This run uses the IHP SG13G2 PDK with a modified .lib file. The gates' delay, capacitance and power values were changed, so the results differ from those of the original IHP SG13G2. The other PDK files (.lef, .gds, wire RC) are unchanged.

<file path="src/rtl/fsm_pkg.sv">
// Shared types and helpers for the five-state go/jump controller.
package fsm_pkg;

    // Fixed state encodings; encodings 5..7 are illegal and recover to S0.
    localparam logic [2:0] ENC_S0 = 3'd0;
    localparam logic [2:0] ENC_S1 = 3'd1;
    localparam logic [2:0] ENC_S2 = 3'd2;
    localparam logic [2:0] ENC_S3 = 3'd3;
    localparam logic [2:0] ENC_S4 = 3'd4;

    typedef enum logic [2:0] {
        S0 = ENC_S0,
        S1 = ENC_S1,
        S2 = ENC_S2,
        S3 = ENC_S3,
        S4 = ENC_S4
    } state_t;

    // y decode: high only in the jump/terminal region (S3, S4).
    // Illegal encodings fall outside both compares and therefore give 0.
    function automatic logic is_jump_region(state_t s);
        return (s == S3) || (s == S4);
    endfunction

endpackage

</file>
<file path="src/rtl/fsm.sv">
// Five-state Moore controller: go walks S0..S4, jump short-cuts to S3.
// y is decoded from the state register only, so inputs never reach y
// combinationally and y follows a causing input by exactly one clock.
module fsm
    import fsm_pkg::*;
(
    input  logic clk,
    input  logic reset,   // asynchronous, active-low
    input  logic go,
    input  logic jump,
    output logic y
);

    state_t state_q;
    state_t state_d;

    // State register with asynchronous clear to S0 while reset is low.
    // NOTE: sequential state uses non-blocking (<=) so every flop samples
    // the pre-edge values; blocking here would create order-dependent races.
    always_ff @(posedge clk or negedge reset) begin
        if (!reset) begin
            state_q <= S0;
        end else begin
            state_q <= state_d;
        end
    end

    // Next-state logic; jump is tested before go in every row that looks at both.
    // NOTE: state_d gets a default before the case so every path assigns it;
    // without that, a missing branch would infer a latch.
    always_comb begin
        state_d = S0;
        case (state_q)
            S0: begin
                if (jump)    state_d = S3;
                else if (go) state_d = S1;
                else         state_d = S0;
            end
            S1: begin
                if (jump) state_d = S3;
                else      state_d = S2;
            end
            S2: state_d = S3;
            S3: begin
                if (jump) state_d = S3;
                else      state_d = S4;
            end
            S4: begin
                // go has no effect here: the run always ends back in S0.
                if (jump) state_d = S3;
                else      state_d = S0;
            end
            default: state_d = S0;  // illegal 5..7 recover in one clock
        endcase
    end

    assign y = is_jump_region(state_q);

endmodule

</file>
<file path="config.mk">
export PLATFORM = ihp-sg13g2
export DESIGN_NAME = fsm
export DESIGN_NICKNAME = d
export VERILOG_FILES = /design/src/rtl/fsm_pkg.sv /design/src/rtl/fsm.sv
export SDC_FILE = /design/constraint.sdc
export NUM_CORES = 1
export LEC_CHECK = 0
export BUFFER_PORTS_ARGS = -buffer_cell sg13g2_buf_2
export CELL_PAD_IN_SITES_DETAIL_PLACEMENT = 0
export CELL_PAD_IN_SITES_GLOBAL_PLACEMENT = 1
export CORE_AREA = 22 22 85 88
export DETAILED_ROUTE_END_ITERATION = 16
export DIE_AREA = 0 0 107 110
export LIB_FILES = /design/modified/sg13g2_stdcell_typ_1p20V_25C.lib
export PLACE_DENSITY = 0.3
export SLEW_MARGIN = 20
export SYNTH_ARGS = -nofsm -noshare
export SYNTH_HDL_FRONTEND = slang
export SYNTH_SLANG_ARGS = --single-unit
</file>
<file path="constraint.sdc">
create_clock -name clk -period 0.8 [get_ports clk]
set_input_delay 0.04 -clock clk [delete_from_list [all_inputs] [get_ports clk]]
set_output_delay 0.04 -clock clk [all_outputs]
set_load 0.01 [all_outputs]
</file>
<file path="ihp-sg13g2_excerpts/config.mk">
# From ihp-sg13g2/config.mk (excerpt)
# A value set with ?= is a default, which the design's own settings replace.
export DONT_USE_CELLS += \
sg13g2_lgcp_1 \
sg13g2_sighold \
sg13g2_slgcp_1 \
sg13g2_dfrbp_2
export CORE_MARGIN ?= 17.5
export PLACE_DENSITY ?= 0.65
export MIN_ROUTING_LAYER    ?= Metal2
export MAX_ROUTING_LAYER    ?= Metal5
</file>
<file path="ihp-sg13g2_excerpts/tech.lef">
# From ihp-sg13g2/lef/sg13g2_tech.lef (excerpt)
LAYER Metal1
  TYPE ROUTING ;
  DIRECTION HORIZONTAL ;
  PITCH 0.42 ;
  WIDTH 0.16 ;
END Metal1
LAYER Metal2
  TYPE ROUTING ;
  DIRECTION VERTICAL ;
  PITCH 0.48 ;
  WIDTH 0.20 ;
END Metal2
LAYER Metal3
  TYPE ROUTING ;
  DIRECTION HORIZONTAL ;
  PITCH 0.42 ;
  WIDTH 0.20 ;
END Metal3
LAYER Metal4
  TYPE ROUTING ;
  DIRECTION VERTICAL ;
  PITCH 0.48 ;
  WIDTH 0.20 ;
END Metal4
LAYER Metal5
  TYPE ROUTING ;
  DIRECTION HORIZONTAL ;
  PITCH 0.42 ;
  WIDTH 0.20 ;
END Metal5
# From ihp-sg13g2/lef/sg13g2_stdcell.lef (excerpt)
SITE CoreSite
  CLASS CORE ;
  SIZE 0.48 BY 3.78 ;
END CoreSite
</file>
<file path="ihp-sg13g2_excerpts/setRC.tcl">
# From ihp-sg13g2/setRC.tcl (excerpt)
# Resistance in kohm and capacitance in pF, per um of wire. Final timing uses extracted values instead.
set_layer_rc -layer Metal2 -resistance 2.53519E-03 -capacitance 1.69121E-04
set_layer_rc -layer Metal3 -resistance 1.54329E-03 -capacitance 1.82832E-04
set_layer_rc -layer Metal4 -resistance 6.31424E-04 -capacitance 1.66454E-04
set_layer_rc -layer Metal5 -resistance 6.84051E-04 -capacitance 8.57431E-05
set_wire_rc -signal -resistance 2.07259E-03 -capacitance 1.73072E-04
set_wire_rc -clock -resistance 2.48603E-03 -capacitance 1.44812E-04
</file>
<file path="ihp-sg13g2_excerpts/modified/cells.lib">
/* modified .lib (not the original values) */
/* An excerpt, not the whole library; the values are the modified ones that the flow read. It holds,
   for a selection of cell families, the type with the most instances after synthesis of the first
   run. It also covers part of the worst setup path after layout of the first run. Delay tables are
   given for some arcs of that path, cut to the rows and columns near its slews and loads. The other
   tables are samples, cut to their first index points. Everything else is left out. */
/* /design/modified/sg13g2_stdcell_typ_1p20V_25C.lib (modified) */
library (sg13g2_stdcell_typ_1p20V_25C) {
  delay_model : table_lookup;
  capacitive_load_unit (1,pf);
  leakage_power_unit : "1pW";
  time_unit : "1ns";
  voltage_unit : "1V";
  nom_voltage : 1.2;
  power_lut_template (POWER_7x7ds1) {
    variable_1 : input_transition_time;
    variable_2 : total_output_net_capacitance;
  }
  lu_table_template (TIMING_DELAY_7x7ds1) {
    variable_1 : input_net_transition;
    variable_2 : total_output_net_capacitance;
  }
  power_lut_template (passive_POWER_7x1ds1) {
    variable_1 : input_transition_time;
  }
  cell (sg13g2_a221oi_1) {
    area : 14.5152;
    cell_leakage_power : 104.185;
    pin (Y) {
      direction : "output";
      function : "!((A1*A2)+(B1*B2)+C1)";
      timing () {
        related_pin : "A1";
        timing_sense : negative_unate;
        timing_type : combinational;
        cell_rise (TIMING_DELAY_7x7ds1) {
          index_1 ("0.0186, 0.0966, 0.174");
          index_2 ("0.001, 0.0234, 0.039");
          values ( \
            "0.0683456, 0.196704, 0.284749", \
            "0.0864877, 0.216192, 0.304456", \
            "0.099079, 0.230882, 0.319334" \
          );
        }
      }
    }
    pin (A1) {
      direction : "input";
      capacitance : 0.00376752;
    }
    pin (A2) {
      direction : "input";
      capacitance : 0.00381314;
    }
    pin (B1) {
      direction : "input";
      capacitance : 0.00371415;
    }
    pin (B2) {
      direction : "input";
      capacitance : 0.00383615;
    }
    pin (C1) {
      direction : "input";
      capacitance : 0.00362699;
    }
  }
  cell (sg13g2_buf_2) {
    area : 9.072;
    pin (X) {
      direction : "output";
      function : "A";
      timing () {
        related_pin : "A";
        timing_sense : positive_unate;
        timing_type : combinational;
        cell_rise (TIMING_DELAY_7x7ds1) {
          index_1 ("0.0186, 0.0966");
          index_2 ("0.001, 0.0468");
          values ( \
            "0.0482187, 0.108534", \
            "0.0804172, 0.141662" \
          );
        }
      }
    }
    pin (A) {
      direction : "input";
      capacitance : 0.00256687;
    }
  }
  cell (sg13g2_dfrbpq_1) {
    area : 48.9888;
    cell_leakage_power : 433.939;
    pin (Q) {
      direction : "output";
      function : "IQ";
      timing () {
        related_pin : "CLK";
        timing_sense : non_unate;
        timing_type : rising_edge;
        cell_rise (TIMING_DELAY_7x7ds1) {
          index_1 ("0.0186, 0.0966");
          index_2 ("0.0234, 0.039, 0.0648");
          values ( \
            "0.223772, 0.267521, 0.340109", \
            "0.262299, 0.306165, 0.378392" \
          );
        }
      }
    }
    pin (CLK) {
      direction : "input";
      capacitance : 0.00340671;
      internal_power () {
        rise_power (passive_POWER_7x1ds1) {
          index_1 ("0.0186, 0.0966, 0.174");
          values ( \
            "0.0164597, 0.0158841, 0.0159235" \
          );
        }
      }
    }
    pin (D) {
      direction : "input";
      capacitance : 0.00174613;
    }
    pin (RESET_B) {
      direction : "input";
      capacitance : 0.00625659;
    }
    ff (IQ,IQN) {
      clear : "RESET_B'";
      clocked_on : "CLK";
      next_state : "D";
    }
  }
  cell (sg13g2_inv_4) {
    area : 10.8864;
    cell_leakage_power : 178.842;
    pin (Y) {
      direction : "output";
      function : "!(A)";
      timing () {
        related_pin : "A";
        timing_sense : negative_unate;
        timing_type : combinational;
        cell_rise (TIMING_DELAY_7x7ds1) {
          index_1 ("0.0186, 0.0966");
          index_2 ("0.001, 0.0936, 0.156");
          values ( \
            "0.0110286, 0.0557103, 0.0843586", \
            "0.0205036, 0.0837038, 0.113461" \
          );
        }
      }
    }
    pin (A) {
      direction : "input";
      capacitance : 0.0132409;
    }
  }
  cell (sg13g2_nand2_2) {
    area : 10.8864;
    cell_leakage_power : 109.205;
    pin (Y) {
      direction : "output";
      function : "!(A*B)";
      timing () {
        related_pin : "B";
        timing_sense : negative_unate;
        timing_type : combinational;
        cell_fall (TIMING_DELAY_7x7ds1) {
          index_1 ("0.174, 0.3294, 0.6408");
          index_2 ("0.001, 0.0468");
          values ( \
            "0.0714336, 0.20372", \
            "0.0883121, 0.256036", \
            "0.11024, 0.337825" \
          );
        }
      }
    }
    pin (A) {
      direction : "input";
      capacitance : 0.00754869;
    }
    pin (B) {
      direction : "input";
      capacitance : 0.00771273;
    }
  }
  cell (sg13g2_nor3_1) {
    area : 9.072;
    cell_leakage_power : 58.9521;
    pin (Y) {
      direction : "output";
      function : "!(A+B+C)";
      timing () {
        related_pin : "A";
        timing_sense : negative_unate;
        timing_type : combinational;
        cell_rise (TIMING_DELAY_7x7ds1) {
          index_1 ("0.0186, 0.0966");
          index_2 ("0.001, 0.0234");
          values ( \
            "0.0429893, 0.154337", \
            "0.0573104, 0.169671" \
          );
        }
      }
      internal_power () {
        related_pin : "C";
        rise_power (POWER_7x7ds1) {
          index_1 ("0.0186, 0.0966, 0.174");
          index_2 ("0.001, 0.0234");
          values ( \
            "0.00340514, 0.0037797", \
            "0.00325039, 0.00353378", \
            "0.00338539, 0.00346986" \
          );
        }
      }
    }
    pin (A) {
      direction : "input";
      capacitance : 0.00388416;
    }
    pin (B) {
      direction : "input";
      capacitance : 0.00389872;
    }
    pin (C) {
      direction : "input";
      capacitance : 0.0037394;
    }
  }
  cell (sg13g2_o21ai_1) {
    area : 9.072;
    cell_leakage_power : 60.7872;
    pin (Y) {
      direction : "output";
      function : "!((A1+A2)*B1)";
      timing () {
        related_pin : "A2";
        timing_sense : negative_unate;
        timing_type : combinational;
        cell_rise (TIMING_DELAY_7x7ds1) {
          index_1 ("0.0186, 0.0966, 0.174");
          index_2 ("0.001, 0.0234");
          values ( \
            "0.0456174, 0.168764", \
            "0.06856, 0.196554", \
            "0.0846628, 0.2237" \
          );
        }
      }
      internal_power () {
        related_pin : "B1";
        rise_power (POWER_7x7ds1) {
          index_1 ("0.0186, 0.0966");
          index_2 ("0.001, 0.0234");
          values ( \
            "0.00269278, 0.00350936", \
            "0.00244892, 0.00313407" \
          );
        }
      }
    }
    pin (A1) {
      direction : "input";
      capacitance : 0.00374242;
    }
    pin (A2) {
      direction : "input";
      capacitance : 0.00370807;
    }
    pin (B1) {
      direction : "input";
      capacitance : 0.00356269;
    }
  }
}
</file>
(results with the modified .lib)
Word-level counts from Yosys, hierarchy flattened
Index checks and enable logic that the tools add are counted.
W data, S select, Z words.
{"block": "totals", "reg_bits": 3, "latchBits": 0, "ramBits": 0, "rom_bits": 0, "inputBits": 4, "output_inout_bits": 1, "elab_cells": 13, "memories": 0}
{"block": "op_classes", "n_addsub": 0, "mul": 0, "div": 0, "order_cmp": 0, "eq_ne": 4, "shift": 0, "n_mux": 6, "n_bitwise": 0, "n_reduce_logical": 2}
{"operator": "$pmux W3 S5", "count": 1}
{"operator": "$eq A3 B2 Y1 const B", "count": 2}
{"operator": "$mux W2", "count": 2}
{"operator": "$eq A3 B1 Y1 const B", "count": 1}
{"operator": "$eq A3 B3 Y1 const B", "count": 1}
{"operator": "$logic_not A3 Y1", "count": 1}
{"operator": "$mux W3", "count": 1}
{"operator": "$mux W1", "count": 2}
{"operator": "$logic_or A1 B1 Y1", "count": 1}

Longest topological paths before layout
Gate-level depths: netlist of the first run.
{"block": "logic_depth", "depth_word": 3, "mapped_depth": 3, "ltp_nobuf": 3}

Worst setup path before layout of the first run
OpenSTA, ideal clock, no wires.
{"block": "synth_path", "path_kind": "reg2reg", "startpoint": "register state_q[0]", "endpoint": "register state_q[1]", "setup_ps": 129, "arrival_time_ps": 393, "t_required_ps": 671, "setup_slack_ps": 278, "stages_incl_launch_ff": 4, "n_path_buf": 0, "synth_period_minus_slack_ps": 522, "cell_sequence": "dfrbpq_1 inv_4 o21ai_1 a221oi_1"}
{"block": "synth_via", "elab_chain_len": 2, "elab_cells_between_ends": 6, "cone_classes": "eq/ne: 4; mux: 1; reduce/logical: 1"}
{"element": "start, declared", "line": "fsm.sv:14", "text": "state_t state_q;"}
{"element": "start signal, assigned", "line": "fsm.sv:24", "text": "state_q <= state_d;"}
{"element": "$eq A3 B3 Y1 (tied with other cells)", "line": "fsm.sv:33", "text": "case (state_q)"}
{"element": "$pmux W3 S5 *", "line": "fsm.sv:33"}
{"element": "net state_d[1]", "line": "fsm.sv:15", "text": "state_t state_d;"}
The timed path passes the listed nets; every way through them passes the cells marked *.

Worst setup path in the final report of the first run
{"block": "layout_path", "startpoint": "register state_q[0]", "endpoint": "output y"}
{"block": "layout_via", "elab_chain_len": 2, "elab_cells_between_ends": 3, "cone_classes": "eq/ne: 2; reduce/logical: 1"}
{"element": "$eq A3 B2 Y1 / $eq A3 B3 Y1 (equally long branches)", "line": "fsm_pkg.sv:22", "text": "return (s == S3) || (s == S4);"}
{"element": "$logic_or A1 B1 Y1 *", "line": "fsm_pkg.sv:22"}
{"element": "end, declared", "line": "fsm.sv:11", "text": "output logic y"}
Every way passes the cells marked *; elsewhere a longest branch is shown, timed or not.

Cells and area after synthesis of the first run, for the excerpt's cell types
{"cell_type": "dfrbpq_1", "count": 3, "area_um2": 147.0}
{"cell_type": "nor3_1", "count": 3, "area_um2": 27.2}
{"cell_type": "o21ai_1", "count": 3, "area_um2": 27.2}
{"cell_type": "a221oi_1", "count": 1, "area_um2": 14.5}
{"cell_type": "inv_4", "count": 1, "area_um2": 10.9}
{"cell_type": "nand2_2", "count": 1, "area_um2": 10.9}
{"cell_type": "types not in the excerpt (5)", "count": 5, "area_um2": 41.7}
{"cell_type": "total", "count": 17, "area_um2": 279.4}

Slew, load and delay along the final worst setup path of the first run
With extracted wires. A load is pins plus wire; the timer also models wire resistance, so a delay can differ from the table's value at that load.
{"block": "layout_path_start", "path_kind": "reg2out", "launch_clk_at_ns": 0.1175}
{"cell_type": "dfrbpq_1", "pins": "CLK to Q", "edges": "rise to rise", "wire_delay_in_ns": 0.0000, "input_slew_ns": 0.0276, "load_cap_pF": 0.0451, "arc_delay_ns": 0.2884}
{"cell_type": "nand2_2", "pins": "B to Y", "edges": "rise to fall", "wire_delay_in_ns": 0.0011, "input_slew_ns": 0.1893, "load_cap_pF": 0.0089, "arc_delay_ns": 0.0964}
{"cell_type": "o21ai_1", "pins": "A2 to Y", "edges": "fall to rise", "wire_delay_in_ns": 0.0001, "input_slew_ns": 0.0564, "load_cap_pF": 0.0041, "arc_delay_ns": 0.0739}
{"cell_type": "buf_2", "pins": "A to X", "edges": "rise to rise", "wire_delay_in_ns": 0.0000, "input_slew_ns": 0.0624, "load_cap_pF": 0.0151, "arc_delay_ns": 0.0850}
{"block": "layout_path_end", "arrival_time_ns": 0.6626, "t_required_ns": 0.7600, "setup_slack_ns": 0.0974}

(results with the modified .lib)
==> key figures, run 1 <==
Outcome
  – Status: complete, no violations

CTS
  – Longest Clk Path Bufs: 2
  – TritonCTS buffer count: 3
  – Worst-skew pair later-pin latency: about 0.12 ns
  – CTS Root Cell: buf_2
  – CTS tree: built
  – Worst-path clk slew: 0.03 ns
  – CTS resizes: 0
  – Hold-fix buffers, CTS: 0
  – Clk sink count: 3
  – H-Tree Level Count: 1
  – Postcts setup bufs: 0

Yosys
  – Post-synthesis sequential area ratio: 52.6%
  – Mean Syn Cell Area: between 15 and 20 µm²
  – Post-synth net total: 21
  – Mapped Area: roughly 280 µm²
  – Seq cells post-synth: 3
  – Synth Instances: 17
  – Netlist cell types: 11
  – Syn. warnings: 1

Floorplanning
  – Die Y: between 100 and 150 µm
  – Cell row count: 17
  – Num tapcells: 0
  – CORE AREA: between 0.004 and 0.005 mm²
  – Initial Util: between 6 and 7%
  – Die ar.: between 0.01 and 0.015 mm²
  – Die width: 107 µm
  – I/O Pins: 5

Setup path
  – CP max-delay cell: dfrbpq_1
  – Critical path depth: 3
  – Worst Path Arrival: 0.66 ns
  – CP required: roughly 0.76 ns
  – Crit-path max FO: 6
  – Worst path top cell family by delay: flip-flops
  – Register-to-Register Setup Slack: 0.21 ns
  – WP buf/inv: 1
  – Worst setup SP type: flip-flop
  – Worst r2r dst: state_q[1]
  – Crit Path Category: reg -> out
  – FF-to-FF path depth: 3
  – Critical-path cell list: nand2_2 -> o21ai_1 -> buf_2
  – FF-to-FF Start: state_q[0]
  – CP Capture Type: output pin
  – CP peak stage delay: between 0.2 and 0.3 ns

STA
  – Fin crit period: around 0.70 ns
  – Measured slew at the worst slew-check pin: between 0.15 and 0.2 ns
  – Fmax: between 1 and 1.5 GHz
  – RSZ-0062 raised after global routing: no
  – Slew headroom: 92.4%
  – Final period util: between 80% and 90%
  – Setup TNS Final: 0 ns
  – Pins over their fanout limit: 0
  – Setup Viol. Count Final: 0
  – Hold Vio Cnt, Final: 0
  – Clk_skew: 0.000127 ns
  – Pins Over Slew Limit: 0

Route
  – Detail Route Antenna Nets: 0
  – Vias/cell: approximately 5.3
  – Drt initial violations: 6
  – Detailed Routing Iterations Pass 1: 2
  – DRC Markers: 0
  – DR vias: approximately 130
  – Per-cell routed wire length: ~23 µm
  – Drt total wl: between 500 and 600 µm

Job
  – Max Cap Violations: 0

Min path
  – HP Class: in -> reg
  – Hold Path End: state_q[2]
  – Worst hold start: jump
  – Worst hold stages: 2

Global route
  – Initial antenna violation count: 0
  – GRT Total Usage: less than 1%
  – First-pass GRT wire length: 979 µm
  – Vias in the first global route: around 130
  – Gr ovfl total: 0
  – Largest net degree at the start of global routing: 7

Final layout
  – Most frequent cells in the layout: buf_2 (7), o21ai_1 (3), nor3_1 (3), dfrbpq_1 (3)
  – Fillers: 325
  – Share of cells above drive strength 1: 44.0%
  – Antenna cells: 0
  – Max FFs per register: 3
  – Layout area overhead: 27.9%
  – Most common cell after layout, fill and taps aside: buf_2
  – Biggest register: state_q
  – Final net count: 30
  – Largest registers: state_q: 3 flops

Pwr
  – Pleak: around 92 nW
  – Pwr per Cell Area: roughly 2300 mW/mm²
  – Max VDD drop: 0.00129 V
  – Tot Pwr: 0.806 mW

Placement
  – Buffers on Ports: 4
  – Routability Congestion: 0.453
==> routing by layer <==
metal	track usage (%)	wire length, µm	up-vias
Metal1	-	-	77
Metal2	3.06	422	53
Metal3	0.924	147	2
Metal4	0	10	0
Metal5	0	0	-
==> stage by stage <==
step | hold WS (ns) | setup WS (ns) | cells | cell area [µm²] | utilization [%]
4_1_cts | 0.0409 | 0.0886 | 25 | 357 | 8.85
5_1_grt | 0.0392 | 0.0371 | 25 | 357 | 8.85
2_1_floorplan | 0.0876 | 0.278 | 17 | 279 | -
3_3_place_gp | 0.169 | 0.237 | 21 | 316 | 7.81
6_report | 0.0444 | 0.0974 | 25 | 357 | 8.85
3_5_place_dp | 0.168 | 0.216 | 21 | 316 | 7.81
==> how the worst max path moves through the flow <==
stage,from,slack [ns],to
2_1_floorplan,state_q[0],0.28,state_q[1]
3_3_place_gp,state_q[0],0.24,state_q[1]
3_5_place_dp,state_q[0],0.22,state_q[1]
4_1_cts,state_q[0],0.09,y
5_1_grt,state_q[0],0.04,y
6_report,state_q[0],0.1,y
==> worst register-to-register path, stage delays in order (launching register included) <==
cell and delay (ns):
dfrbpq_1 0.29, inv_4 0.03, o21ai_1 0.09, a221oi_1 0.06
==> cells in the mapped netlist <==
cell type,count,area [µm²]
dfrbpq_1,3,147
inv_4,1,10.9
nand3_1,1,9.07
a21o_1,1,12.7
nor2_1,1,7.26
nor3_1,3,27.2
a221oi_1,1,14.5
o21ai_1,3,27.2
nand2_2,1,10.9
inv_2,1,7.26
inv_1,1,5.44
==> cell families (layout without fill, tap and decap cells) <==
| family | Yosys count | count (layout) | synth area share [%] |
|---|---|---|---|
| DFF | 3 | 3 | 52.6 |
| and+or+nand+nor | 6 | 6 | 19.5 |
| AOI/OAI and AO/OA | 5 | 5 | 19.5 |
| buffers and inverters | 3 | 11 | 8.44 |
==> layout make-up <==
cell class,instances,area [µm²],area share [%]
flip-flops and latches,3,147,41.1
inverters,3,23.6,6.60
multi-input cells,11,109,30.5
repair buffers,4,36.3,10.2
clock buffers,4,41.7,11.7
==> power by group <==
group	total, mW	internal, mW	switching (mW)
combinational	0.165	0.0817	0.0837
clock	0.157	0.100	0.0562
sequential	0.484	0.418	0.0658
total	0.806	0.600	0.206
(Power assumes the default switching activity.)
==> run 2, diff against run 1 <==
- CORE_AREA: 22 22 85 88 -> 18 18 81 84
- DIE_AREA: 0 0 107 110 -> 0 0 99 102
(results with the modified .lib)
==> key figures, run 2 (synthesized netlist as in run 1, its figures left out) <==
Final layout
  – Share of cells above drive strength 1: 44.0% (unchanged)
  – Finished Cell Area: 357 µm² (unchanged)
  – Max FFs per register: 3 (unchanged)
  – Biggest register: state_q
  – Final core utilization: 8.91% (+0.068 points)
  – Final net count: 30 (unchanged)
  – Finished Layout Cells: 25 (unchanged)
  – Layout area overhead: 27.9% (unchanged)
  – Largest registers: state_q: 3 flops
  – Fillers: 316 (-2.8%)
  – Most frequent cells in the layout: buf_2 (7), o21ai_1 (3), nor3_1 (3), dfrbpq_1 (3)
  – Most common cell after layout, fill and taps aside: buf_2
  – Antenna cells: 0 (unchanged)

Route
  – Per-cell routed wire length: 22.8 µm (-1.7%)
  – DR vias: 142 (+7.6%)
  – Detail Route Antenna Nets: 0 (unchanged)
  – Drt total wl: 570 µm (-1.7%)
  – Vias/cell: 5.68 (+7.6%)
  – DRC Markers: 0 (unchanged)
  – Drt initial violations: 0 (-6)
  – Detailed Routing Iterations Pass 1: 1 (-1)

Pwr
  – Clock power share: 19.3% (about the same)
  – Fraction of power consumed by combinational cells: 20.2% (-0.3 points)
  – Max VDD drop: 0.00268 V (+110%)
  – Pwr per Cell Area: 2260 mW/mm² (about the same)
  – Pleak: 92.2 nW (unchanged)
  – Sw Share: 25.5% (about the same)
  – Int Power: 0.601 mW (about the same)
  – Power share of the sequential group: 60.5% (+0.4 points)
  – P_sw: 0.206 mW (about the same)

CTS
  – Worst-skew pair later-pin latency: 0.12 ns (about the same)
  – CTS tree: built
  – Clk sink count: 3 (unchanged)
  – Longest Clk Path Bufs: 2 (unchanged)
  – Postcts setup bufs: 0 (unchanged)
  – TritonCTS buffer count: 3 (unchanged)
  – Worst-path clk slew: 0.03 ns (about the same)
  – CTS Root Cell: buf_2
  – CTS resizes: 0 (unchanged)
  – H-Tree Level Count: 1 (unchanged)
  – Hold-fix buffers, CTS: 0 (unchanged)

STA
  – Hold Vio Cnt, Final: 0 (unchanged)
  – Slew headroom: 92.3% (-0.19 points)
  – Setup Viol. Count Final: 0 (unchanged)
  – Setup TNS Final: 0 ns (unchanged)
  – Final setup margin: 0.0937 ns (-0.00377 ns)
  – Fmax: 1.42 GHz (-0.53%)
  – Pins over their fanout limit: 0 (unchanged)
  – Measured slew at the worst slew-check pin: 0.194 ns (+0.00487 ns)
  – Pins Over Slew Limit: 0 (unchanged)
  – Final period util: 88.3% (+0.47 points)
  – Clk_skew: 0.000838 ns (+0.000711 ns)
  – RSZ-0062 raised after global routing: no
  – Fin crit period: 0.706 ns (+0.00377 ns)

Placement
  – Post-placement cell area: 316 µm² (unchanged)
  – Routability Congestion: 0.473 (+4.5%)
  – Placed instance count: 21 (unchanged)
  – Place WS: 0.228 ns (+0.0121 ns)
  – Half-perimeter wire length after placement: ~440 µm
  – Buffers on Ports: 4 (unchanged)

Setup path
  – Critical path depth: 3 (unchanged)
  – Crit Path Category: reg -> out
  – Worst path top cell family by delay: flip-flops
  – Worst setup SP type: flip-flop
  – CP max-delay cell: dfrbpq_1
  – CP Capture Type: output pin
  – CP required: 0.76 ns (about the same)
  – CP peak stage delay: 0.29 ns (about the same)
  – Worst Path Arrival: 0.67 ns (about the same)
  – Critical-path cell list: nand2_2 -> o21ai_1 -> buf_2
  – Register-to-Register Setup Slack: 0.22 ns (about the same)
  – Crit-path max FO: 6 (unchanged)
  – WP buf/inv: 1 (unchanged)
  – FF-to-FF path depth: 3 (unchanged)

Global route
  – Vias in the first global route: 186 (+41%)
  – Initial antenna violation count: 0 (unchanged)
  – Metal2 Resource Use GR: 1.79% (-1.3 points)
  – Metal3 Usage GRT: 2.08% (+1.2 points)
  – Gr ovfl total: 0 (unchanged)
  – GR Layer Usage Metal4: 0% (unchanged)
  – GRT Total Usage: 0.980% (+0.046 points)
  – First-pass GRT wire length: 928 µm (-5.2%)
  – Gr busiest metal: Metal3
  – Largest net degree at the start of global routing: 7 (unchanged)

Floorplanning
  – Die ar.: 0.0101 mm² (-14%)
  – CORE AREA: 0.00401 mm² (-0.76%)
  – Num tapcells: 0 (unchanged)
  – Die width: 99 µm (-7.5%)
  – Initial Util: 6.97% (+0.053 points)
  – Die Y: 102 µm (-7.3%)
  – Cell row count: 17 (unchanged)
  – I/O Pins: 5 (unchanged)

Outcome
  – Status: complete, no violations

Job
  – Max Cap Violations: 0 (unchanged)

Min path
  – Worst hold stages: 2 (unchanged)
  – HP Class: in -> reg
==> run 2: cell counts in the layout (fill, tap and decap cells not counted) <==
Identical to the previous run, type by type.
==> run 2: layer usage <==
layer   wire length, µm  share of wire, %
Metal5                0                 0
Metal4                0                 0
Metal3              358                63
Metal2              212                37
==> run 2: final cells by class <==
cell class                      instances  area (µm²)  area share [%]
Sequential cell                         3         147            41.1
Multi-Input combinational cell         11         109            30.5
Clock buffer                            4        41.7            11.7
Timing Repair Buffer                    4        36.3            10.2
Inverter                                3        23.6            6.60
==> run 2: power by group through the flow <==
stage,Combinational (mW),Clock (mW),Sequential [mW]
global placement,0.161,0,0.489
global route,0.179,0.165,0.496
finish,0.163,0.156,0.488
floorplan,0.120,0,0.474
CTS,0.162,0.160,0.486
detailed placement,0.161,0,0.489
==> run 2: worst reg2reg max path, stage by stage, from the launching register on <==
cell and delay (ns):
dfrbpq_1 0.29, inv_4 0.03, o21ai_1 0.08, a221oi_1 0.05
==> run 2: per-stage QoR <==
stage	hold slack (ns)	total power [mW]
after global routing	0.0443	0.839
after floorplan	0.0876	0.594
after CTS	0.0449	0.808
after detailed placement	0.171	0.650
after global placement	0.172	0.650
final	0.0455	0.806
==> run 2: path summary, 6_finish.rpt <==
kind,startpoint,endpoint
max in group asynchronous,reset,state_q[1]
max,state_q[0],y
min in group asynchronous,reset,state_q[0]
min reg2reg,state_q[1],state_q[1]
min,jump,state_q[2]
max reg2reg,state_q[0],state_q[1]
==> run 3, diff against run 2 <==
- GPL_TIMING_DRIVEN: not set -> 0
(results with the modified .lib)
==> key figures, run 3 (synthesized netlist as in run 1, its figures left out) <==
Global route
  – Vias in the first global route: 159 (-15%)
  – Initial antenna violation count: 0 (unchanged)
  – Gr ovfl total: 0 (unchanged)
  – GRT Total Usage: 1.04% (+0.063 points)
  – Largest net degree at the start of global routing: 7 (unchanged)
  – First-pass GRT wire length: 928 µm (unchanged)

CTS
  – CTS Root Cell: buf_2
  – CTS tree: built
  – Worst-skew pair later-pin latency: 0.12 ns (about the same)
  – Clk sink count: 3 (unchanged)
  – TritonCTS buffer count: 3 (unchanged)
  – Longest Clk Path Bufs: 2 (unchanged)
  – CTS resizes: 0 (unchanged)
  – Worst-path clk slew: 0.03 ns (about the same)
  – Postcts setup bufs: 0 (unchanged)
  – H-Tree Level Count: 1 (unchanged)
  – Hold-fix buffers, CTS: 0 (unchanged)

Route
  – Detail Route Antenna Nets: 0 (unchanged)
  – Drt initial violations: 12 (+12)
  – DRC Markers: 0 (unchanged)
  – DR vias: 152 (+7.0%)
  – Per-cell routed wire length: 22.8 µm (+0.18%)
  – Vias/cell: 6.08 (+7.0%)
  – Detailed Routing Iterations Pass 1: 2 (+1)
  – Drt total wl: 571 µm (+0.18%)

Placement
  – Half-perimeter wire length after placement: 428 µm (-2.4%)
  – Placed instance count: 21 (unchanged)
  – Routability Congestion: 0.470 (-0.63%)
  – Place WS: 0.229 ns (+0.00137 ns)
  – Buffers on Ports: 4 (unchanged)
  – Post-placement cell area: 316 µm² (unchanged)

Final layout
  – Largest registers: state_q: 3 flops
  – Most common cell after layout, fill and taps aside: buf_2
  – Finished Cell Area: 357 µm² (unchanged)
  – Layout area overhead: 27.9% (unchanged)
  – Finished Layout Cells: 25 (unchanged)
  – Final net count: 30 (unchanged)
  – Antenna cells: 0 (unchanged)
  – Share of cells above drive strength 1: 44.0% (unchanged)
  – Most frequent cells in the layout: buf_2 (7), o21ai_1 (3), nor3_1 (3), dfrbpq_1 (3)
  – Biggest register: state_q
  – Max FFs per register: 3 (unchanged)

STA
  – Measured slew at the worst slew-check pin: 0.184 ns (-0.0102 ns)
  – Final setup margin: 0.0926 ns (-0.00103 ns)
  – Slew headroom: 92.7% (+0.41 points)
  – Pins Over Slew Limit: 0 (unchanged)
  – Pins over their fanout limit: 0 (unchanged)
  – Clk_skew: 0.00112 ns (+0.000284 ns)
  – RSZ-0062 raised after global routing: no
  – Setup TNS Final: 0 ns (unchanged)
  – Fin crit period: 0.707 ns (+0.00103 ns)
  – Hold Vio Cnt, Final: 0 (unchanged)
  – Fmax: 1.41 GHz (-0.15%)
  – Setup Viol. Count Final: 0 (unchanged)
  – Final period util: 88.4% (+0.13 points)

Setup path
  – FF-to-FF Start: state_q[0]
  – Worst Setup SP: state_q[0]
  – Critical Path Sink: y
  – FF-to-FF path depth: 3 (unchanged)
  – Crit-path max FO: 6 (unchanged)
  – Worst setup SP type: flip-flop
  – CP required: 0.76 ns (about the same)
  – Register-to-Register Setup Slack: 0.24 ns (+0.02 ns)
  – Crit Path Category: reg -> out
  – Worst r2r dst: state_q[1]
  – Worst Path Arrival: 0.67 ns (about the same)
  – CP Capture Type: output pin

Floorplanning
  – Num tapcells: 0 (unchanged)
  – Die ar.: 0.0101 mm² (unchanged)
  – Cell row count: 17 (unchanged)
  – Initial Util: 6.97% (unchanged)
  – Die Y: 102 µm (unchanged)
  – CORE AREA: 0.00401 mm² (unchanged)
  – I/O Pins: 5 (unchanged)
  – Die width: 99 µm (unchanged)

Job
  – Max Cap Violations: 0 (unchanged)

Min path
  – HP Class: in -> reg

Pwr
  – Pleak: 92.5 nW (+0.34%)
  – Max VDD drop: 0.00318 V (+19%)
  – Pwr per Cell Area: 2250 mW/mm² (-0.44%)

Outcome
  – Status: complete, no violations
run 3: cell counts in the layout (fill, tap and decap cells not counted):
No cell type changed its count.
run 3: area by class of cell:
cell class / count / area, µm²
fillers: 309 / 3650
multi-input cells: 11 / 109
inverters: 3 / 23.6
flip-flops and latches: 3 / 147
repair buffers: 4 / 36.3
clock buffers: 4 / 41.7
run 3: how the worst min path moves through the flow:
stage	start	to	cells past startpoint	slack, ns
2_1_floorplan	jump	state_q[2]	1	0.09
4_1_cts	jump	state_q[2]	2	0.04
3_3_place_gp	jump	state_q[2]	2	0.17
3_5_place_dp	jump	state_q[2]	2	0.17
5_1_grt	jump	state_q[2]	2	0.03
6_report	jump	state_q[2]	2	0.04
run 3: metal layers:
metal   part of all wire [%]  wire, µm  track usage, %  vias up
Metal5                     0         0               0        -
Metal3                    60       345            2.04        2
Metal4                  0.35         2               0        0
Metal2                    39       224            2.12       73
Metal1                     -         -               -       77
run 3: power by group:
part	internal, mW	switching (mW)	total, mW
combinational	0.0815	0.0779	0.159
clock	0.100	0.0592	0.160
sequential	0.418	0.0652	0.484
total	0.600	0.202	0.803
run 3: stage by stage:
step           util (%)  power (mW)  hold WS [ns]
4_1_cts            8.91       0.805        0.0392
3_5_place_dp       7.87       0.645         0.168
6_report           8.91       0.803        0.0411
3_3_place_gp       7.87       0.645         0.170
2_1_floorplan         -       0.594        0.0876
5_1_grt            8.91       0.853        0.0331
run 3: worst max-delay path, stage by stage, from the launching register on:
cell,delay [ns]
dfrbpq_1,0.29
nand2_2,0.10
o21ai_1,0.08
buf_2,0.09
